$ cat config.mk
export PLATFORM = asap7
export DESIGN_NAME = spi_transmitter
export DESIGN_NICKNAME = d
export VERILOG_FILES = /design/src/rtl/spi_pkg.sv /design/src/rtl/spi_sck_gen.sv /design/src/rtl/spi_transmitter.sv
export SDC_FILE = /design/constraint.sdc
export NUM_CORES = 1
export LEC_CHECK = 0
export ABC_AREA = 1
export BUFFER_PORTS_ARGS = -buffer_cell BUFx2_ASAP7_75t_R
export CELL_PAD_IN_SITES_DETAIL_PLACEMENT = 1
export CELL_PAD_IN_SITES_GLOBAL_PLACEMENT = 1
export CORE_UTILIZATION = 45
export CORNER = TC
export CTS_CLUSTER_DIAMETER = 5
export DETAILED_ROUTE_END_ITERATION = 8
export PLACE_DENSITY = 0.95
export SLEW_MARGIN = 0
export SYNTH_ARGS = -nofsm -noshare
export SYNTH_HDL_FRONTEND = slang
export SYNTH_SLANG_ARGS = --single-unit
export TNS_END_PERCENT = 1
$ cat constraint.sdc
# times in ps, capacitances in fF
create_clock -name clk -period 410 [get_ports clk]
set_input_delay 82 -clock clk [delete_from_list [all_inputs] [get_ports clk]]
set_output_delay 82 -clock clk [all_outputs]
set_load 1 [all_outputs]
$ cat src/rtl/spi_pkg.sv
// Shared SPI definitions: transmitter state encoding and frame width.
// Also imported by the spi_receiver testbench.
package spi_pkg;

   localparam int SPI_BITS = 8;

   typedef enum logic [2:0] {
      IDLE,
      SHIFT,
      DONE,
      HOLD,
      GAP
   } state_t;

endpackage

$ cat src/rtl/spi_sck_gen.sv
// SCK half-period generator: while enabled, toggles sck every CLK_DIV cycles and
// raises rise/fall strobes in the cycle before the corresponding sck edge.
module spi_sck_gen #(
   parameter int CLK_DIV = 2
) (
   input  logic clk,
   input  logic rst,
   input  logic en,
   output logic sck,
   output logic rise_stb,
   output logic fall_stb
);

   localparam int            CW   = $clog2(CLK_DIV) + 1;
   localparam logic [CW-1:0] LAST = CW'(CLK_DIV - 1);

   logic [CW-1:0] cnt;
   logic          tick;

   assign tick     = en && (cnt == LAST);
   assign rise_stb = tick && !sck;
   assign fall_stb = tick && sck;

   // Dropping the enable clears the phase, so every frame starts with a full low half-period.
   always_ff @(posedge clk) begin
      if (!rst || !en) begin
         cnt <= '0;
         sck <= 1'b0;
      end else if (tick) begin
         cnt <= '0;
         sck <= ~sck;
      end else begin
         cnt <= cnt + CW'(1);
      end
   end

endmodule

$ cat src/rtl/spi_transmitter.sv
// SPI mode-0 master, MSB first, valid/ready byte input with back-to-back framing.
// Define SPI_TX_RX_CAPTURE_EN to capture spi_miso into rx_data/rx_valid.
module spi_transmitter
   import spi_pkg::*;
#(
   parameter int CLK_DIV = 2
) (
   input  logic                clk,
   input  logic                rst,
   input  logic [SPI_BITS-1:0] tx_data,
   input  logic                tx_valid,
   output logic                tx_ready,
   output logic                spi_sck,
   output logic                spi_mosi,
   output logic                spi_cs,
   input  logic                spi_miso,
   output logic                busy,
   output logic                tx_done,
   output logic [SPI_BITS-1:0] rx_data,
   output logic                rx_valid
);

   localparam int            CW         = $clog2(CLK_DIV) + 1;
   localparam logic [CW-1:0] LAST_PHASE = CW'(CLK_DIV - 1);
   localparam int            BW         = $clog2(SPI_BITS);
   localparam logic [BW-1:0] LAST_BIT   = BW'(SPI_BITS - 1);

   state_t              state, state_next;
   logic [SPI_BITS-1:0] shift_reg;
   logic [BW-1:0]       bit_cnt;
   logic [CW-1:0]       phase_cnt;
   logic                accept;
   logic                rise_stb, fall_stb;

   assign accept   = tx_valid && tx_ready;
   assign spi_mosi = shift_reg[SPI_BITS-1];

   spi_sck_gen #(
      .CLK_DIV (CLK_DIV)
   ) u_sck_gen (
      .clk      (clk),
      .rst      (rst),
      .en       (state == SHIFT),
      .sck      (spi_sck),
      .rise_stb (rise_stb),
      .fall_stb (fall_stb)
   );

   // NOTE: every variable gets its default before the case so no path leaves it unassigned (no latch).
   always_comb begin
      state_next = state;
      case (state)
         IDLE:    if (accept) state_next = SHIFT;
         SHIFT:   if (fall_stb && bit_cnt == LAST_BIT) state_next = DONE;
         DONE:    state_next = accept ? SHIFT : HOLD;
         HOLD:    if (phase_cnt == LAST_PHASE) state_next = GAP;
         GAP:     if (phase_cnt == LAST_PHASE) state_next = IDLE;
         default: state_next = IDLE;
      endcase
   end

   // Outputs are registered from the next state so they line up exactly with the state register.
   // NOTE: non-blocking assignments here so every flop samples pre-edge values regardless of statement order.
   always_ff @(posedge clk) begin
      if (!rst) begin
         state     <= IDLE;
         spi_cs    <= 1'b1;
         tx_ready  <= 1'b0;
         busy      <= 1'b0;
         tx_done   <= 1'b0;
         shift_reg <= '0;
         bit_cnt   <= '0;
         phase_cnt <= '0;
      end else begin
         state    <= state_next;
         spi_cs   <= (state_next == IDLE) || (state_next == GAP);
         tx_ready <= (state_next == IDLE) || (state_next == DONE);
         busy     <= (state_next != IDLE);
         tx_done  <= (state_next == DONE);

         if (accept) begin
            shift_reg <= tx_data;
            bit_cnt   <= '0;
         end else if (state == SHIFT && fall_stb) begin
            bit_cnt <= bit_cnt + BW'(1);
            // Bit 0 stays on mosi through DONE/HOLD rather than shifting in a filler zero.
            if (bit_cnt != LAST_BIT) shift_reg <= shift_reg << 1;
         end

         if (state_next != state)                 phase_cnt <= '0;
         else if (state == HOLD || state == GAP)  phase_cnt <= phase_cnt + CW'(1);
      end
   end

`ifdef SPI_TX_RX_CAPTURE_EN
   logic [SPI_BITS-1:0] rx_shift;

   always_ff @(posedge clk) begin
      if (!rst) begin
         rx_shift <= '0;
         rx_data  <= '0;
         rx_valid <= 1'b0;
      end else begin
         if (state == SHIFT && rise_stb) rx_shift <= {rx_shift[SPI_BITS-2:0], spi_miso};
         if (state_next == DONE)         rx_data  <= rx_shift;
         rx_valid <= (state_next == DONE);
      end
   end
`else
   logic unused_rx;

   assign unused_rx = spi_miso ^ rise_stb;
   assign rx_data   = '0;
   assign rx_valid  = 1'b0;
`endif

endmodule
# Yosys cells after proc, flatten, opt, wreduce, memory -nomap -nowiden
# Cells that the tools add are included.
# totals
mem_bits_ro,0
wordCells,55
reg_bits,23
out_inout_bits,15
ram_bits,0
latchBits,0
memories,0
in_bits,12
# op_classes
reduce_logical,20
magnitude_cmp,0
mux,9
add_sub_neg,3
mul,0
n_shift,0
div_mod_pow,0
bitwise_logic,2
eq_ne,11
# op_table
op,count
$mux W8,3
$pmux W3 S5,1
$mux W3,4
$eq A3 B2 Y1 const B,3
$eq A3 B3 Y1 const B,3
$logic_not A3 Y1,2
$reduce_or A2 Y1,3
$logic_and A1 B1 Y1,5
$add A2 B1 Y2 const B,2
$eq A2 B1 Y1 const B,2
$logic_or A1 B1 Y1,4
$reduce_bool A2 Y1,2
$add A3 B1 Y3 const B,1
$eq A3 B1 Y1 const B,1
$ne A3 B3 Y1,1
$ne A3 B3 Y1 const B,1
$reduce_bool A3 Y1,1
$logic_not A1 Y1,2
$mux W2,1
$not A1 Y1,2
$reduce_and A2 Y1,1

# Logic depth before layout (Yosys ltp)
# Gate-level depths: netlist of the first run.
# depth
depth_word,8
depth_mapped,7
ltp_nobuf,7

# Modules after synthesis
# Synthesis of the first run repeated with hierarchy kept, for this count alone.
# unflattened
cells_unflattened,160
area_unflattened_um2,20.966
# by_module_without_submodules
module,seq_area_each_um2,cells_per_inst,instances,area_per_inst_um2
spi_transmitter,5.832,146,1,18.648
spi_sck_gen,0.875,14,1,2.318

# Least setup slack after synthesis of the first run
# OpenSTA, ideal clock, no wires.
# synth_path
kind,flip-flop to flip-flop
from,register bit_cnt[0]
to,register shift_reg[1]
setup_ps,20.5
setup_slack_ps,190.0
required_time_ps,389.5
period_less_slack_ps,220.0
arrival_time_ps,199.5
n_path_buf,0
stages_incl_launch_ff,6
path_cell_list,DFFHQNx1 -> NOR3x1 -> INVx1 -> AOI21x1 -> NOR2x1 -> NOR2x1
# synth_between
elab_chain_cells,3
# synth_lines
item,line,text
start: declaration,spi_transmitter.sv:30,logic [BW-1:0] bit_cnt;
start signal: assignment,spi_transmitter.sv:85,bit_cnt <= bit_cnt + BW'(1);
$ne A3 B3 Y1,spi_transmitter.sv:87,if (bit_cnt != LAST_BIT) shift_reg <= shift_reg << 1;
$reduce_bool A2 Y1 (no line),--,
$reduce_and A2 Y1 (no line),--,
end signal: assignment,spi_transmitter.sv:82,shift_reg <= tx_data;
end signal: assignment,spi_transmitter.sv:87,
end: declaration,spi_transmitter.sv:29,logic [SPI_BITS-1:0] shift_reg;
# Every way passes these cells.
# A chain may end at the register's enable or synchronous reset.

# Final worst setup path of the first run
# layout_path
from,register bit_cnt[0]
to,register shift_reg[5]
# The elaborated chain is that of the path after synthesis.

==> flow_summary.toml, run 1 <==
[sta]
finalWorstPathRequiredPeriod_ps = 243
rsz0062_at_grt = "no"
relSlewSlack_pct = 72.7
hold_viol_final = 0
fin_ws_ps = 167
tightest_slew_ps = 87.4
skew_ps = 4.05
setup_violations = 0
final.period_utilization_pct = 59.3
fmaxAchievable_ghz = 4.11
finalMaxSlewViolations = 0
tns_ps = 0

[worst_setup_path]
path_delay_family = "flip-flops"
setup.worst_path.end = "shift_reg[5]"
worstPathArrival_ps = 283
crit_start = "bit_cnt[0]"
rrSetupSlack_ps = 167
worst-r2r-cell-count = 5
crit_type = "register to register"
cpPeakStageDelay_ps = 75
crit_path_cell_trace = "NOR3x1 -> INVx1 -> AOI21x1 -> NOR2x1 -> NOR2x1"
crit_path_end_kind = "register"
crit_path_frequent_cell = "NOR2x1"
path_depth = 5
required_ps = 450
worstPathBufferInverterCount = 1
cp-start-kind = "register"
path_max_fanout = 8
r2r_end = "shift_reg[5]"
cp_slowest_cell = "DFFHQNx1"
timing.rr.start = "bit_cnt[0]"

[die]
std_cell_rows = 24
start_util_pct = 45.8
core_um2 = 42.3
pin_count = 27
die_h_um = 8.56
die_w_um = 8.56
die_area_um2 = 73.3

[final_layout]
final_core_util_pct = 50.3
largest_reg_flops = 8
nets = 185
final_cell_mix = "INVx1, DFFHQNx1, BUFx2"
fin_area_um2 = 21.3
syn2layout_area_growth_pct = 9.86
layout-drive-gt1-share_pct = 26.2
fillers = 320
diodes = 0

[routing]
wirelength_m2_um = 118
ant_nets = 0
dr.pass1.iters = 2
drc_errors = 0
routed_via_density = 5.36
dr_wl_m4_um = 17
vias = 1179
wl_um = 303
wl_m3_um = 152
first_iter_violations = 4
wl_per_cell_um = 1.38

[yosys]
synth_top_area_share_pct = 34.6
synth_cells = 157
syn_area_um2 = 19.4
ys_top_cells_by_area = "DFFHQNx1, OAI21x1, NOR2x1, AND3x1, INVx1"
yosysUniqueCellTypes = 29
synth-seq-cells = 23
ys.flop_type = "DFFHQNx1"
ys_seq_area_share_pct = 34.6
ys_warn_count = 1
avgSynthCellArea_um2 = 0.123
ys_async_sr_fraction_pct = 0
synth_largest_area_cell = "DFFHQNx1"

[job]
max_cap_violations = 0

[global_routing]
grt_start_max_net_pins = 17
grtUsageTotal_pct = 5.50
grt_pass1_vias = 1254
grt_pass1_wl_um = 528
gr-total-overflow = 0

[place]
dp_slack_ps = 140
place.gp.congestion = 0.505
dp_hpwl_um = 261
place_area_um2 = 21.0
portBuffers = 16

[cts]
h-tree-depth = 1
cts_setup_buffers = 0
root_buffer = "BUFx2"
cts.repair.resized = 0
cts_tree = "done"
cts.path.max_buffers = 2
worstSkewPairLatency_ps = 48
cts_hold_buffers = 0
clk_pin_slew_ps = 38
cts_sinks = 23
cts_buffers = 3

[power]
p_per_area_nw_per_um2 = 5960
power.total_mw = 0.127
ir_drop_v = 0.00127
leakage_nw = 17.6

[run_status]
status = "completed"

[worst_hold_path]
hold_path_class = "input pin to register"
==> cells by family after synthesis <==
family,count (synthesis),share of synthesized area [%]
AOI/OAI and AO/OA,31,18.5
xor gates and xnor gates,2,1.66
buffers and inverters,41,13.9
DFF,23,34.6
other,1,0.226
and+or+nand+nor,59,31.1
==> per-layer routing <==
| metal | track usage [%] | up-vias | share of wire, % |
|---|---|---|---|
| M4 | 1.87 | 17 | 5.6 |
| M6 | 0 | 0 | 0 |
| M5 | 2.41 | 0 | 5.0 |
| M2 | 10.6 | 619 | 39 |
| M7 | 0 | - | 0 |
| M1 | - | 504 | - |
| M3 | 11.7 | 39 | 50 |
==> worst min-delay path by stage <==
| stage | depth (start not counted) | endpoint | start | slack [ps] |
|---|---|---|---|---|
| 2_1_floorplan | 2 | u_sck_gen.cnt[1] | u_sck_gen.cnt[1] | 63 |
| 3_3_place_gp | 2 | u_sck_gen.cnt[1] | u_sck_gen.cnt[1] | 64 |
| 3_5_place_dp | 2 | u_sck_gen.cnt[1] | u_sck_gen.cnt[1] | 66 |
| 4_1_cts | 3 | shift_reg[0] | tx_data[0] | 52 |
| 5_1_grt | 3 | shift_reg[0] | tx_data[0] | 50 |
| 6_report | 3 | shift_reg[0] | tx_data[0] | 52 |
==> cell type report <==
cell class / instances / area [um^2] / area share [%]
multi-input cells: 92 / 9.93 / 46.6
flip-flops and latches: 23 / 6.71 / 31.5
inverters: 28 / 1.40 / 6.58
well taps: 48 / 1.40 / 6.58
repair buffers: 16 / 1.17 / 5.48
tie cells: 9 / 0.394 / 1.85
clock buffers: 4 / 0.292 / 1.37
==> worst reg2reg max path, delay by kind of cell (launching register included) <==
| kind | cells | stage delay [ps] |
|---|---|---|
| DFF | 1 | 75 |
| and+or+nand+nor | 3 | 76 |
| buffers and inverters | 1 | 32 |
| AOI/OAI and AO/OA | 1 | 50 |
==> through the flow <==
step	std cells	hold WS, ps
after floorplan	165	63.1
after global placement	216	64.5
after detailed placement	216	65.6
after CTS	220	51.8
after global routing	220	49.5
final	220	51.6
==> cells in the mapped netlist (2+ instances only) <==
master / n
DFFHQNx1: 23
INVx1: 23
NOR2x1: 18
OAI21x1: 15
AND3x1: 13
BUFx2: 9
NAND2x1: 9
AND2x2: 8
AO21x1: 8
NOR3x1: 4
AOI21x1: 2
AOI22x1: 2
BUFx6f: 2
BUFx8: 2
INVx3: 2
NAND3x2: 2
OA21x2: 2
XOR2x2: 2
==> power breakdown <==
part / switching [mW] / internal (mW)
Combinational: 0.0159 / 0.00969
Clock: 0.0196 / 0.00999
Sequential: 0.00145 / 0.0702
Total: 0.0369 / 0.0899
No activity file was read; power rests on OpenSTA's default activity.
==> run 2: changes to the inputs <==
--- a/config.mk
+++ b/config.mk
@@ -9,11 +9,11 @@
 export BUFFER_PORTS_ARGS = -buffer_cell BUFx2_ASAP7_75t_R
 export CELL_PAD_IN_SITES_DETAIL_PLACEMENT = 1
 export CELL_PAD_IN_SITES_GLOBAL_PLACEMENT = 1
-export CORE_UTILIZATION = 45
+export CORE_UTILIZATION = 39
 export CORNER = TC
 export CTS_CLUSTER_DIAMETER = 5
 export DETAILED_ROUTE_END_ITERATION = 8
-export PLACE_DENSITY = 0.95
+export PLACE_DENSITY = 0.89
 export SLEW_MARGIN = 0
 export SYNTH_ARGS = -nofsm -noshare
 export SYNTH_HDL_FRONTEND = slang
==> constraint.sdc (replaced) <==
# times in ps, capacitances in fF
create_clock -name clk -period 220 [get_ports clk]
set_input_delay 44 -clock clk [delete_from_list [all_inputs] [get_ports clk]]
set_output_delay 44 -clock clk [all_outputs]
set_load 1 [all_outputs]
==> flow_summary.toml, run 2 (synthesized netlist as in run 1, its figures left out) <==
[sta]
setup_violations = 12
rsz0062_at_grt = "yes"
fin_ws_ps = -7.35
hold_viol_final = 0
final.period_utilization_pct = 103
fmaxAchievable_ghz = 4.40
skew_ps = 4.35
relSlewSlack_pct = 83.7
finalMaxSlewViolations = 0
tightest_slew_ps = 52.1
finalWorstPathRequiredPeriod_ps = 227

[global_routing]
grt_start_max_net_pins = 14
gr-total-overflow = 0
grt_pass1_wl_um = 549
grt_pass1_vias = 1295
grtUsageTotal_pct = 5.38

[final_layout]
fin_area_um2 = 24.5
final_core_util_pct = 51.8
largest_reg_flops = 8
final_cell_mix = "INVx1, DFFHQNx1, BUFx3"
diodes = 0
fillers = 357
layout-drive-gt1-share_pct = 38.2
nets = 212
syn2layout_area_growth_pct = 26.6

[worst_setup_path]
r2r_end = "shift_reg[4]"
cp-start-kind = "register"
crit_start = "state[1]"
crit_type = "register to register"
setup.worst_path.end = "shift_reg[4]"
timing.rr.start = "state[1]"
rrSetupSlack_ps = -7
path_max_fanout = 8
crit_path_end_kind = "register"
worst-r2r-cell-count = 7
worstPathArrival_ps = 278
required_ps = 271

[cts]
worstSkewPairLatency_ps = 50
root_buffer = "BUFx2"
cts.path.max_buffers = 2
cts_buffers = 3
cts_tree = "done"
cts_sinks = 23
clk_pin_slew_ps = 39
h-tree-depth = 1

[place]
dp_hpwl_um = 258
portBuffers = 16
place_area_um2 = 22.7
place.gp.congestion = 0.538

[die]
core_um2 = 47.4
std_cell_rows = 25
pin_count = 27
start_util_pct = 40.9
die_h_um = 9.05
die_w_um = 9.05
die_area_um2 = 81.9

[run_status]
violations = "negative setup slack"
status = "finished with violations"

[routing]
first_iter_violations = 21
wl_per_cell_um = 1.41
wl_um = 352
dr.pass1.iters = 3
ant_nets = 0
vias = 1296
routed_via_density = 5.20
drc_errors = 0

[worst_hold_path]
hold_path_class = "input pin to register"
hold_start = "tx_data[0]"

[power]
ir_drop_v = 0.00220
p_per_area_nw_per_um2 = 10700
leakage_nw = 24.4

[job]
max_cap_violations = 0
-- run 2: metal layers --
| metal | GRT usage [%] | share of wire [%] | wire (um) |
|---|---|---|---|
| M3 | 11.0 | 51 | 179 |
| M5 | 1.30 | 3.1 | 11 |
| M6 | 0 | 0 | 0 |
| M2 | 11.4 | 39 | 138 |
| M7 | 0 | 0 | 0 |
| M4 | 2.43 | 6.3 | 22 |
-- run 2: area by class of cell --
| cell class | count | area, um^2 | area share, % |
|---|---|---|---|
| repair buffers | 43 | 3.94 | 16.0 |
| tie cells | 9 | 0.394 | 1.60 |
| multi-input cells | 92 | 10.2 | 41.7 |
| inverters | 28 | 1.40 | 5.70 |
| well taps | 50 | 1.46 | 5.94 |
| flip-flops and latches | 23 | 6.71 | 27.3 |
| clock buffers | 4 | 0.423 | 1.72 |
-- run 2: worst min-delay path by stage --
| stage | to | slack [ps] | cells past startpoint |
|---|---|---|---|
| final | shift_reg[0] | 12 | 3 |
| after global routing | shift_reg[0] | 8 | 3 |
| after CTS | shift_reg[0] | 12 | 3 |
| after detailed placement | u_sck_gen.cnt[1] | 65 | 2 |
| after global placement | u_sck_gen.cnt[1] | 64 | 2 |
| after floorplan | shift_reg[0] | 54 | 2 |
-- run 2: timing repair --
action	in CTS	in global routing
endpoints found under the hold margin	0	0
hold buffers	0	0
gates resized for setup	1	6
endpoints found under the setup margin	13	17
gates cloned	0	0
pin swaps	1	6
setup buffers	3	7
-- run 2: critical path: stages, from the launching register on --
cell	delay, ps
DFFHQNx1	77
BUFx3	27
AND2x2	19
AND4x2	38
AOI21x1	13
BUFx6f	25
NOR2x1	14
NOR2x1	13
-- run 2: stage by stage --
| stage | hold slack (ps) | std cells | setup slack (ps) | setup TNS, ps | power, mW |
|---|---|---|---|---|---|
| after global placement | 64.5 | 235 | -4.02 | -34.1 | 0.192 |
| after floorplan | 53.6 | 165 | 0.154 | 0 | 0.183 |
| after CTS | 11.6 | 242 | -3.12 | -6.87 | 0.261 |
| final | 11.5 | 249 | -7.35 | -67.1 | 0.262 |
| after global routing | 8.38 | 249 | -18.5 | -177 | 0.270 |
| after detailed placement | 65.3 | 235 | -8.02 | -69.4 | 0.192 |
-- run 2: report_power, final --
group          leakage, nW  switching, mW  internal, mW
clock network        0.512         0.0385        0.0332
logic                 18.8         0.0327        0.0242
registers             5.09        0.00246         0.131
==> run 3: changes to the inputs <==
--- a/config.mk
+++ b/config.mk
@@ -11,6 +11,7 @@
 export CELL_PAD_IN_SITES_GLOBAL_PLACEMENT = 1
 export CORE_UTILIZATION = 39
 export CORNER = TC
+export CTS_BUF_LIST = BUFx16f_ASAP7_75t_R
 export CTS_CLUSTER_DIAMETER = 5
 export DETAILED_ROUTE_END_ITERATION = 8
 export PLACE_DENSITY = 0.89
==> flow_summary.toml, run 3 (synthesized netlist as in run 1, its figures left out) <==
[die]
die_area_um2 = 81.9
die_h_um = 9.05
std_cell_rows = 25
start_util_pct = 40.9
pin_count = 27
die_w_um = 9.05
core_um2 = 47.4

[routing]
wl_um = 324
routed_via_density = 5.24
wl_per_cell_um = 1.35
drc_errors = 0
ant_nets = 0
dr.pass1.iters = 2
first_iter_violations = 7
vias = 1257

[cts]
cts.path.max_buffers = 2
worstSkewPairLatency_ps = 37
cts_hold_buffers = 0
root_buffer = "BUFx16f"
clk_pin_slew_ps = 11
cts_tree = "done"
h-tree-depth = 1
cts_buffers = 3
cts_sinks = 23

[power]
leakage_nw = 22.9
ir_drop_v = 0.00391
p_per_area_nw_per_um2 = 13800

[sta]
whs_ps = 32.4
fin_ws_ps = -3.77
finalMaxSlewViolations = 0
tightest_slew_ps = 91.9
rsz0062_at_grt = "yes"
final.period_utilization_pct = 102
fmaxAchievable_ghz = 4.47
skew_ps = 1.68
setup_violations = 8
finalWorstPathRequiredPeriod_ps = 224
hold_viol_final = 0
relSlewSlack_pct = 71.3

[worst_setup_path]
cpPeakStageDelay_ps = 74
cp-start-kind = "register"
crit_path_cell_trace = "AND2x2 -> AND4x2 -> AOI21x1 -> NOR2x1 -> NOR2x1"
required_ps = 245
crit_path_frequent_cell = "NOR2x1"
crit_path_end_kind = "register"
worstPathArrival_ps = 249
cp_slowest_cell = "DFFHQNx2"
crit_type = "register to register"
path_max_fanout = 8

[place]
dp_slack_ps = -8.02
portBuffers = 16
place_area_um2 = 22.7
dp_hpwl_um = 258
place.gp.congestion = 0.538

[final_layout]
diodes = 0
final_cell_mix = "INVx1, DFFHQNx1, NOR2x1"
nets = 203
layout-drive-gt1-share_pct = 34.2
fin_area_um2 = 24.0
final_common_cell = "INVx1"
syn2layout_area_growth_pct = 23.9
largest_reg_flops = 8

[global_routing]
grt_pass1_vias = 1256
gr-total-overflow = 0
grt_start_max_net_pins = 14
grtUsageTotal_pct = 5.42
grt_pass1_wl_um = 550

[worst_hold_path]
hold_path_class = "input pin to register"

[run_status]
violations = "negative setup slack"
status = "finished with violations"

[job]
max_cap_violations = 0
run 3: critical path, delay by kind of cell, from the launching register on:
family	cells	cell delay [ps]
AO/OA/AOI/OAI	1	46
flip-flops	1	74
AND/OR/NAND/NOR	4	90
run 3: cell type report:
class / instances / area, um^2
Clock buffer: 3 / 0.962
Clock inverter: 1 / 0.0583
Fill cell: 349 / 23.4
Inverter: 28 / 1.40
Multi-Input combinational cell: 92 / 10.1
Sequential cell: 23 / 6.72
Tap cell: 50 / 1.46
Tie cell: 9 / 0.394
Timing Repair Buffer: 34 / 2.92
run 3: layer usage:
layer / wire, um / part of all wire (%) / track usage (%) / vias to the layer above
M6: 0 / 0 / 0 / 0
M5: 11 / 3.4 / 1.62 / 0
M1: - / - / - / 540
M4: 27 / 8.3 / 2.74 / 18
M7: 0 / 0 / 0 / -
M2: 127 / 39 / 11.5 / 654
M3: 159 / 49 / 10.6 / 45
run 3: report_power, final:
group	switching, mW	internal, mW
Combinational	0.0315	0.0226
Sequential	0.00248	0.133
Clock	0.0464	0.0957
Total	0.0804	0.252
run 3: per-stage QoR:
step	util [%]	std cells	setup TNS [ps]	power (mW)
after floorplan	-	165	0	0.183
after global placement	47.9	235	-34.1	0.192
after detailed placement	47.9	235	-69.4	0.192
after CTS	50.5	239	-1.24	0.334
after global routing	50.6	240	-86.4	0.341
final	50.6	240	-20.4	0.332
run 3: path summary, 6_finish.rpt:
path | depth (start not counted) | from | end | slack, ps
setup / recovery | 5 | state[1] | shift_reg[4] | -4
hold / removal | 3 | tx_data[0] | shift_reg[0] | 32
setup reg to reg | 5 | state[1] | shift_reg[4] | -4
hold reg to reg | 2 | u_sck_gen.cnt[1] | u_sck_gen.cnt[1] | 65
run 3: timing repair:
item,CTS,global route
setup buffers,0,1
endpoints found under the setup margin,13,11
pin swaps,1,2
gates resized for setup,3,0
